==> src/rtl/axi_mm2s_arbiter.sv <==
// axi_mm2s_arbiter: round-robin sharing of one axi_mm2s read engine between
// C_NUM_REQ requesters. One command in flight; the engine status is routed
// back to the requester that issued the command.
// Optional build macro: AXI_MM2S_ARB_STATS_EN adds per-requester completion
// counters on stat_count.
//
// state   | meaning
// IDLE    | pick next requester round-robin, latch its command
// CMD     | present command to engine until accepted
// WAIT_ST | wait for the engine completion status
// RET     | present status to the owning requester until accepted
module axi_mm2s_arbiter #(
  parameter int C_NUM_REQ        = 4,
  parameter int C_AXI_ADDR_WIDTH = 64,
  localparam int C_ID_W          = $clog2(C_NUM_REQ)
) (
  input  logic                                       clk,
  input  logic                                       rst,
  input  logic [C_NUM_REQ*(C_AXI_ADDR_WIDTH+16)-1:0] s_req_tdata,
  input  logic [C_NUM_REQ-1:0]                       s_req_tvalid,
  output logic [C_NUM_REQ-1:0]                       s_req_tready,
  output logic [C_AXI_ADDR_WIDTH+15:0]               m_axis_ctl_tdata,
  output logic                                       m_axis_ctl_tvalid,
  input  logic                                       m_axis_ctl_tready,
  input  logic [7:0]                                 s_axis_st_tdata,
  input  logic                                       s_axis_st_tvalid,
  output logic                                       s_axis_st_tready,
  output logic [7:0]                                 m_st_tdata,
  output logic [C_NUM_REQ-1:0]                       m_st_tvalid,
  input  logic [C_NUM_REQ-1:0]                       m_st_tready,
  output logic                                       busy,
  output logic [C_ID_W-1:0]                          grant_id
`ifdef AXI_MM2S_ARB_STATS_EN
  ,
  output logic [C_NUM_REQ*32-1:0]                    stat_count
`endif
);

  localparam int CW = C_AXI_ADDR_WIDTH + 16;

  localparam logic [1:0] S_IDLE = 2'd0;
  localparam logic [1:0] S_CMD  = 2'd1;
  localparam logic [1:0] S_WAIT = 2'd2;
  localparam logic [1:0] S_RET  = 2'd3;

  logic [1:0]        state_q, state_d;
  logic [CW-1:0]     cmd_q, cmd_d;
  logic [7:0]        st_q, st_d;
  logic [C_ID_W-1:0] grant_q, grant_d;

  logic [CW-1:0]     req_cmd [C_NUM_REQ];
  logic              win_found;
  logic [C_ID_W-1:0] win_id;
  logic [C_ID_W-1:0] idx;
  logic              ret_done;

  for (genvar g = 0; g < C_NUM_REQ; g++) begin : g_unpack
    assign req_cmd[g] = s_req_tdata[g*CW +: CW];
  end

  // Round-robin winner: scan from grant_q+N down to grant_q+1 so the nearest
  // requester after the last grant is the one left standing.
  always_comb begin
    win_found = 1'b0;
    win_id    = grant_q;
    idx       = '0;
    for (int k = C_NUM_REQ; k >= 1; k--) begin
      idx = C_ID_W'((int'(grant_q) + k) % C_NUM_REQ);
      if (s_req_tvalid[idx]) begin
        win_found = 1'b1;
        win_id    = idx;
      end
    end
  end

  assign ret_done = (state_q == S_RET) && m_st_tready[grant_q];

  // Next-state and datapath for the sequencing FSM.
  always_comb begin
    state_d = state_q;
    cmd_d   = cmd_q;
    st_d    = st_q;
    grant_d = grant_q;
    case (state_q)
      S_IDLE: begin
        if (win_found) begin
          grant_d = win_id;
          cmd_d   = req_cmd[win_id];
          // Zero-length commands never reach the engine; answer them locally.
          if (req_cmd[win_id][CW-1:C_AXI_ADDR_WIDTH] == 16'd0) begin
            st_d    = 8'hFF;
            state_d = S_RET;
          end else begin
            state_d = S_CMD;
          end
        end
      end
      S_CMD: begin
        if (m_axis_ctl_tready) state_d = S_WAIT;
      end
      S_WAIT: begin
        if (s_axis_st_tvalid) begin
          st_d    = s_axis_st_tdata;
          state_d = S_RET;
        end
      end
      default: begin
        if (ret_done) state_d = S_IDLE;
      end
    endcase
  end

  // State registers; grant_q resets to the last slot so requester 0 wins first.
  always_ff @(posedge clk) begin
    if (rst) begin
      state_q <= S_IDLE;
      cmd_q   <= '0;
      st_q    <= '0;
      grant_q <= C_ID_W'(C_NUM_REQ - 1);
    end else begin
      state_q <= state_d;
      cmd_q   <= cmd_d;
      st_q    <= st_d;
      grant_q <= grant_d;
    end
  end

  // One-hot handshake outputs toward the requesters.
  always_comb begin
    s_req_tready = '0;
    m_st_tvalid  = '0;
    if ((state_q == S_IDLE) && win_found) s_req_tready[win_id] = 1'b1;
    if (state_q == S_RET) m_st_tvalid[grant_q] = 1'b1;
  end

  assign m_axis_ctl_tdata  = cmd_q;
  assign m_axis_ctl_tvalid = (state_q == S_CMD);
  assign s_axis_st_tready  = (state_q == S_WAIT);
  assign m_st_tdata        = st_q;
  assign busy              = (state_q != S_IDLE);
  assign grant_id          = grant_q;

`ifdef AXI_MM2S_ARB_STATS_EN
  logic [31:0] cnt_q [C_NUM_REQ];

  // Completed returns per requester; free-running, wraps at 2^32.
  always_ff @(posedge clk) begin
    if (rst) begin
      for (int i = 0; i < C_NUM_REQ; i++) cnt_q[i] <= '0;
    end else if (ret_done) begin
      cnt_q[grant_q] <= cnt_q[grant_q] + 32'd1;
    end
  end

  for (genvar g = 0; g < C_NUM_REQ; g++) begin : g_stat
    assign stat_count[g*32 +: 32] = cnt_q[g];
  end
`endif

endmodule

==> config.mk <==
export PLATFORM = ihp-sg13g2
export DESIGN_NAME = axi_mm2s_arbiter
export DESIGN_NICKNAME = d
export VERILOG_FILES = /design/src/rtl/axi_mm2s_arbiter.sv
export SDC_FILE = /design/constraint.sdc
export NUM_CORES = 1
export LEC_CHECK = 0
export BUFFER_PORTS_ARGS = -buffer_cell sg13g2_buf_2
export CAP_MARGIN = 30
export CORE_MARGIN = 24
export CORE_UTILIZATION = 46
export CTS_CLUSTER_SIZE = 5
export DETAILED_ROUTE_END_ITERATION = 10
export GPL_TIMING_DRIVEN = 0
export PLACE_DENSITY = 0.85
export SETUP_SLACK_MARGIN = 0.4
export SLEW_MARGIN = 10
export SYNTH_ARGS = -nofsm -noshare
export SYNTH_HDL_FRONTEND = slang
export SYNTH_SLANG_ARGS = --single-unit
==> constraint.sdc <==
create_clock -name clk -period 1.7 [get_ports clk]
set_clock_uncertainty 0.05 [all_clocks]
set_input_delay 0.34 -clock clk [delete_from_list [all_inputs] [get_ports clk]]
set_output_delay 0.34 -clock clk [all_outputs]
set_load 0.05 [all_outputs]
==> flow_summary_export.csv, run 1 <==
group,metric,value,unit
timing,fin_crit,1910,ps
detailed_routing,postRouteAntennaNets,0,
timing,hold-worst-slack,162,ps
cells_and_area,layout-drive-gt1-share,54.6,%
logic_synthesis,synthTopCellsByArea,"dfrbpq_1, mux4_1, nand2_1",
cells_and_area,fillers,697,
timing,finalSetupViolations,52,
cts,clk_path_buf_depth,2,
worst_setup_path,crit_fanout,4,
global_route,antenna_found_initial,0,
cts,cts_root_buffer,"buf_8",
worst_setup_path,rrSetupSlack,-200,ps
global_route,grt_usage,14.6,%
logic_synthesis,yosysSeqAreaShare,40.2,%
logic_synthesis,yosys.area.top_type,"dfrbpq_1",
cells_and_area,multi_input_area,0.00646,mm^2
timing,finalCritPeriodShare,112,%
cells_and_area,nets,1567,
cts,cts_tree,"built",
floorplan,die_y,204,um
floorplan,row_count,40,
timing,fmax,523,MHz
cts,htree_num_levels,4,
worst_setup_path,start_kind,"flop",
worst_setup_path,setup.worst_path.class,"reg2out",
timing,tightest_slew,348,ps
timing,slew_viol_final,0,
cells_and_area,final_util,84.7,%
detailed_routing,viasPerCell,6.49,
floorplan,chipWidth,204,um
logic_synthesis,yosysMostFrequentCell,"nand2_1",
floorplan,n_tap_cell,0,
flow_run,max_cap_violations,0,
placement,place_area,0.0163,mm^2
power,ir_worst_vdd,28100,uV
cells_and_area,seq_area,0.00451,mm^2
timing,hold_viol,0,
global_route,overflow,0,
status,status,"finished, violations left",
timing,rsz0062_at_grt,"yes",
cells_and_area,final_area,0.0200,mm^2
floorplan,start_util,47.6,%
power,p_leak,476,nW
timing,setup_ws,-211,ps
placement,dp_hpwl,37100,um
cells_and_area,area_growth_syn_to_layout,78.2,%
logic_synthesis,yosysTopAreaCellShare,40.2,%
detailed_routing,vias,8040,
floorplan,core-area,0.0236,mm^2
logic_synthesis,synth_flop_cell,"dfrbpq_1",
logic_synthesis,synth.cell_area,0.0112,mm^2
min_path,worstHoldPathType,"in2reg",
detailed_routing,wl_per_cell,42.2,um
detailed_routing,routed_wl,52300,um
worst_setup_path,worstPathRequired,1310,ps
logic_synthesis,yosysWarnings,1,
worst_setup_path,cp-end-kind,"output port",
cells_and_area,antenna_cells,0,
power,powerDensity,846,mW/mm^2
floorplan,ios,441,
power,power,16.9,mW
logic_synthesis,synth_cell_types,32,
floorplan,dieArea,0.0417,mm^2
status,violations,"max-fanout violations, negative setup slack",
cts,cts_num_sinks,92,
cts,clk_pin_slew,30,ps
logic_synthesis,syn_inst,575,
global_route,grt_max_degree,17,
cts,cts_buffers,17,
logic_synthesis,ys_top_cells_by_count,"nand2_1, dfrbpq_1, a21oi_1",
timing,fanout_violations,1,
cts,clk_latency,300,ps
global_route,grt_pass1_wl,65800,um
global_route,grt_pass1_vias,7496,
detailed_routing,drc,0,
placement,gp_congestion,0.643,
detailed_routing,drtIter0Drc,796,
detailed_routing,first_pass_iters,5,
placement,io_buffer_count,439,
logic_synthesis,syn_avg_cell_area,19.5,um^2
logic_synthesis,synth-seq-cells,92,
cts,cts.hold.buffers_added,0,
worst_setup_path,arrival,1520,ps
timing,relSlewSlack,86.1,%
==> logic make-up after synthesis <==
logic type / Yosys count / share of synthesized area, %
other cells: 1 / 0.0647
simple gates: 226 / 16.4
compound gates: 109 / 9.07
mux: 81 / 27.5
buf+inv: 66 / 6.81
flops: 92 / 40.2
==> placed cells by master (no fill, tap or decap), drive strengths merged, types with 4 or more instances in the layout <==
cell | netlist | layout
a21oi | 87 | 87
a22oi | 8 | 8
buf | 55 | 624
dfrbpq | 92 | 92
inv | 11 | 15
mux4 | 81 | 81
nand2 | 165 | 165
nand2b | 4 | 4
nand3 | 7 | 7
nor2 | 6 | 6
nor2b | 4 | 4
nor3 | 7 | 7
nor4 | 17 | 17
o21ai | 12 | 12
or2 | 5 | 5
tiehi | 1 | 92
==> final cells by class <==
type	count	area share [%]
Clock inverter	4	0.109
Multi-Input combinational cell	416	32.3
Inverter	11	0.336
Clock buffer	27	4.11
Tie cell	92	3.34
Sequential cell	92	22.6
Timing Repair Buffer	542	31.9
Buffer	55	5.27
==> state kept, by name, indices dropped and copies added (netlist names) <==
register,cells
m_axis_ctl_tdata,80
m_st_tdata,8
grant_id,2
state_q,2
==> timing repair <==
item                       CTS  global route
setup buffers               34            19
setup endpoints to repair  100           101
resized for setup          172           140
pin swaps                   21            22
==> final timing paths <==
path,start,endpoint,cells past startpoint
hold reg to reg,m_axis_ctl_tdata[73],m_axis_ctl_tdata[73],2
setup / recovery,grant_id[0],s_req_tready[1],9
hold / removal,s_axis_st_tdata[4],m_st_tdata[4],3
setup reg to reg,grant_id[0],m_axis_ctl_tdata[6],17
==> worst max-delay path, cell delays in order, from the launching register on <==
cell,delay (ps)
dfrbpq_2,200
buf_8,80
nand2b_2,90
buf_1,70
buf_2,70
buf_1,70
nand3_1,180
nand2_1,170
and3_2,190
buf_8,90
==> stage by stage <==
step	cells	setup TNS [ps]	worst slack (ps)
after global routing	1239	-9770	-273
after detailed placement	1155	-31880	-720
final	1239	-5740	-211
after global placement	1105	-457	-178
after floorplan	666	0	112
after CTS	1220	-2610	-164
==> report_power, final <==
group | switching, mW | internal (mW) | total (mW)
Sequential | 0.313 | 4.07 | 4.38
Combinational | 4.96 | 5.36 | 10.3
Clock | 0.734 | 1.48 | 2.22
Total | 6.00 | 10.9 | 16.9
==> layer usage <==
layer | up-vias | track usage [%] | wire, um | part of all wire (%)
Metal4 | 0 | 1.45 | 4500 | 8.6
Metal3 | 566 | 20.4 | 20300 | 39
Metal5 | - | 0 | 0 | 0
Metal2 | 3971 | 38.8 | 27500 | 53
Metal1 | 3503 | - | - | -
Note: power is estimated with default switching activity, not from simulation.
==> inputs of run 2 (changes only) <==
MAX_ROUTING_LAYER = Metal4   (was not set)
==> flow_summary_export.csv, run 2 (synthesis gave the netlist of run 1 again) <==
group,metric,value,unit
timing,relSlewSlack,88.4,%
detailed_routing,postRouteAntennaNets,0,
timing,hold-worst-slack,167,ps
global_route,overflow,0,
cts,cts_root_buffer,"buf_8",
cells_and_area,seq_area,0.00451,mm^2
floorplan,ios,441,
worst_setup_path,start_kind,"flop",
cells_and_area,largest_reg_flops,80,
timing,fin_setup_tns,-4290,ps
detailed_routing,drtIter0Drc,762,
timing,finalCritPeriodShare,110,%
floorplan,chipWidth,204,um
timing,finalSetupViolations,37,
placement,dp_hpwl,37100,um
floorplan,core-area,0.0236,mm^2
status,status,"finished, violations left",
cells_and_area,multi_input_area,0.00645,mm^2
flow_run,max_cap_violations,0,
timing,tightest_slew,291,ps
timing,fmax,533,MHz
cells_and_area,mostFrequentLayoutCells,"buf_2, nand2_1, tiehi",
global_route,grt_usage,20.3,%
status,violations,"max-fanout violations, negative setup slack",
floorplan,row_count,40,
global_route,grt_max_degree,17,
cts,cts_tree,"built",
detailed_routing,wl_per_cell,41.6,um
cells_and_area,mostFrequentLayoutCell,"buf_2",
timing,setup_ws,-176,ps
floorplan,dieArea,0.0417,mm^2
cts,cts_num_sinks,92,
cells_and_area,nets,1562,
worst_setup_path,crit_fanout,4,
global_route,grt_pass1_wl,66100,um
worst_setup_path,arrival,1490,ps
worst_setup_path,worstPathRequired,1310,ps
cells_and_area,antenna_cells,0,
detailed_routing,routed_wl,51300,um
floorplan,n_tap_cell,0,
worst_setup_path,setup.worst_path.class,"reg2out",
worst_setup_path,cp-end-kind,"output port",
cells_and_area,layout-drive-gt1-share,54.2,%
cts,cts_buffers,17,
cells_and_area,fillers,764,
cts,htree_num_levels,4,
cts,clk_path_buf_depth,2,
power,powerDensity,842,mW/mm^2
floorplan,start_util,47.6,%
cells_and_area,area_growth_syn_to_layout,75.6,%
timing,fin_crit,1880,ps
global_route,grt_pass1_vias,7531,
detailed_routing,drc,0,
power,p_leak,475,nW
placement,io_buffer_count,439,
floorplan,die_y,204,um
timing,slew_viol_final,0,
timing,fanout_violations,1,
global_route,antenna_found_initial,0,
timing,rsz0062_at_grt,"yes",
detailed_routing,viasPerCell,6.42,
detailed_routing,vias,7928,
min_path,worstHoldPathType,"in2reg",
cts,clk_latency,290,ps
placement,gp_congestion,0.810,
cts,clk_pin_slew,30,ps
timing,hold_viol,0,
detailed_routing,first_pass_iters,5,
power,ir_worst_vdd,25800,uV
==> run 2: critical path, cell delays in order (launching register included) <==
cell	delay, ps
dfrbpq_2	200
buf_8	80
nand2b_2	90
a21oi_2	60
or3_1	170
buf_8	90
buf_16	70
buf_16	70
buf_16	70
buf_16	70
nor3_2	110
buf_8	130
==> run 2: final timing paths <==
check	startpoint	endpoint	slack (ps)	depth (start not counted)
worst max register to register	grant_id[0]	m_axis_ctl_tdata[6]	-160	16
worst min register to register	m_axis_ctl_tdata[26]	m_axis_ctl_tdata[26]	250	2
worst max-delay path	grant_id[0]	s_req_tready[0]	-180	11
worst min-delay path	s_axis_st_tdata[4]	m_st_tdata[4]	170	3
==> run 2: per-layer routing <==
metal | track usage [%] | vias up | routed length, um
Metal1 | - | 3489 | -
Metal2 | 38.6 | 3828 | 26800
Metal3 | 20.6 | 611 | 19800
Metal4 | 1.52 | 0 | 4780
Metal5 | - | - | 0
==> run 2: final cells by class <==
type,count,area share (%)
clock inverter,4,0.111
sequential,92,22.9
buffer,55,5.17
inverter,11,0.378
multi-input combinational,416,32.7
clock buffer,27,4.17
timing repair buffer,537,31.1
tie,92,3.39
==> run 2: what timing repair did <==
item                                    in CTS  in global routing
hold buffers                                 0                  0
endpoints found under the setup margin     100                101
gates resized for setup                    172                120
setup buffers                               34                 14
pin swaps                                   21                 20
==> run 2: power breakdown <==
| part | internal [mW] | switching [mW] | total (mW) |
|---|---|---|---|
| sequential | 4.07 | 0.309 | 4.38 |
| clock | 1.48 | 0.728 | 2.21 |
| combinational | 5.11 | 4.89 | 10.0 |
==> run 2: stage by stage <==
stage	area, um^2	std cells	setup WS (ps)	util, %	power, mW
3_5_place_dp	16300	1155	-720	69.0	11.6
3_3_place_gp	15900	1105	-178	67.5	11.2
4_1_cts	18800	1220	-164	79.5	15.3
2_1_floorplan	11900	666	112	-	9.46
5_1_grt	19700	1234	-236	83.5	17.1
6_report	19700	1234	-176	83.5	16.6
==> inputs of run 3 (changes only) <==
CORE_MARGIN = 20   (was 24)
==> flow_summary_export.csv, run 3 (synthesis gave the netlist of run 1 again) <==
group,metric,value,unit
placement,dp_cells,1155,
cells_and_area,antenna_cells,0,
global_route,grt_pass1_wl,61900,um
power,pwr-share-comb,60.0,%
detailed_routing,wl_per_cell,39.5,um
power,swShare,35.4,%
power,ir_worst_vdd,8340,uV
cts,htree_num_levels,4,
power,intPower,10.7,mW
timing,setup_ws,-200,ps
detailed_routing,viasPerCell,6.28,
placement,gp_congestion,0.809,
global_route,overflow,0,
global_route,grt_pass1_vias,7364,
timing,hold_viol,0,
global_route,grt_usage,20.4,%
cells_and_area,final_util,83.8,%
power,power,16.5,mW
timing,relSlewSlack,87.3,%
cells_and_area,mostFrequentLayoutCells,"buf_2, nand2_1, tiehi",
cells_and_area,finalNonFillerCells,1232,
timing,rsz0062_at_grt,"yes",
cells_and_area,final_area,0.0197,mm^2
timing,finalCritPeriodShare,112,%
placement,place_area,0.0163,mm^2
cts,clk_latency,300,ps
timing,fin_setup_tns,-2620,ps
floorplan,n_tap_cell,0,
floorplan,core-area,0.0235,mm^2
timing,fanout_violations,1,
floorplan,ios,441,
cells_and_area,layout-drive-gt1-share,54.5,%
worst_setup_path,crit_buf_inv,12,
cts,clk_path_buf_depth,2,
cells_and_area,largest_reg_flops,80,
cts,cts_num_sinks,92,
worst_setup_path,setup.worst_path.class,"reg2reg",
flow_run,max_cap_violations,0,
cts,cts_root_buffer,"buf_8",
timing,hold-worst-slack,171,ps
worst_setup_path,worstPathRequired,1820,ps
status,status,"finished, violations left",
cts,cts_tree,"built",
cells_and_area,nets,1560,
timing,slew_viol_final,0,
detailed_routing,drtIter0Drc,566,
floorplan,row_count,40,
detailed_routing,drc,0,
worst_setup_path,slowest_delay,190,ps
detailed_routing,postRouteAntennaNets,0,
worst_setup_path,arrival,2020,ps
placement,io_buffer_count,439,
floorplan,chipWidth,196,um
power,powerDensity,838,mW/mm^2
placement,dp_hpwl,35000,um
detailed_routing,first_pass_iters,5,
status,violations,"max-fanout violations, negative setup slack",
global_route,antenna_found_initial,0,
floorplan,die_y,196,um
worst_setup_path,crit_fanout,8,
floorplan,dieArea,0.0385,mm^2
power,power.share.clock,13.5,%
worst_setup_path,cp-end-kind,"flop",
power,p_leak,477,nW
timing,finalSetupViolations,39,
timing,fmax,526,MHz
cells_and_area,area_growth_syn_to_layout,75.7,%
global_route,grt_max_degree,17,
worst_setup_path,critical_path.top_delay_family,"buffers and inverters",
placement,dp_slack,-767,ps
worst_setup_path,critPathSlowestCell,"dfrbpq_2",
timing,tightest_slew,320,ps
power,pwr-share-seq,26.5,%
timing,fin_crit,1900,ps
detailed_routing,routed_wl,48700,um
cts,clk_pin_slew,30,ps
detailed_routing,vias,7737,
cells_and_area,mostFrequentLayoutCell,"buf_2",
power,power.switching,5.85,mW
min_path,worstHoldPathType,"in2reg",
floorplan,start_util,47.7,%
worst_setup_path,path_cells,"buf_8 > nand2b_2 > buf_2 > and3_1 > buf_1 > buf_1 > buf_1 > buf_2 > buf_2 > buf_1 > buf_1 > buf_1 > buf_2 > o21ai_1 > nand3_1 > nand3_1 > buf_4 > a22oi_1",
cts,cts.hold.buffers_added,0,
cts,cts_buffers,17,
worst_setup_path,start_kind,"flop",
worst_setup_path,cpMostUsedCell,"buf_1",
run 3: cell count changes in the layout (fill, tap and decap cells not counted), sizes merged:
cell / previous run / this run
buf: 619 / 617
run 3: final timing paths:
kind / slack, ps / cells past startpoint / startpoint / endpoint
worst min register to register: 250 / 2 / m_axis_ctl_tdata[70] / m_axis_ctl_tdata[70]
worst max register to register: -200 / 18 / grant_id[0] / m_st_tdata[5]
worst max-delay path: -200 / 18 / grant_id[0] / m_st_tdata[5]
worst min-delay path: 170 / 3 / s_axis_st_tdata[0] / m_st_tdata[0]
run 3: worst min-delay path: stages:
cell     delay [ps]
buf_2            60
inv_1            30
a22oi_1          50
run 3: power by group through the flow:
stage | sequential (mW) | combinational [mW] | clock, mW
5_1_grt | 4.42 | 10.3 | 2.32
2_1_floorplan | 5.59 | 3.87 | 0
4_1_cts | 4.33 | 8.25 | 2.21
3_3_place_gp | 4.31 | 6.86 | 0
3_5_place_dp | 4.35 | 7.23 | 0
6_report | 4.38 | 9.90 | 2.23
run 3: metal layers:
| layer | share of wire (%) | routed length (um) | track usage [%] |
|---|---|---|---|
| Metal5 | 0 | 0 | - |
| Metal4 | 8.5 | 4160 | 1.04 |
| Metal3 | 39 | 19200 | 21.5 |
| Metal2 | 52 | 25300 | 38.3 |
run 3: final cells by class:
| type | instances | area, um^2 |
|---|---|---|
| multi-input combinational | 416 | 6490 |
| clock inverter | 4 | 21.8 |
| clock buffer | 27 | 822 |
| inverter | 11 | 65.3 |
| fill | 742 | 3810 |
| sequential | 92 | 4510 |
| timing repair buffer | 535 | 6060 |
| buffer | 55 | 1060 |
| tie | 92 | 668 |
run 3: what timing repair did:
action,4_1_cts,5_1_grt
setup endpoints to repair,100,100
gates resized for setup,131,172
pin swaps,16,37
setup buffers,33,13
gates cloned,0,0
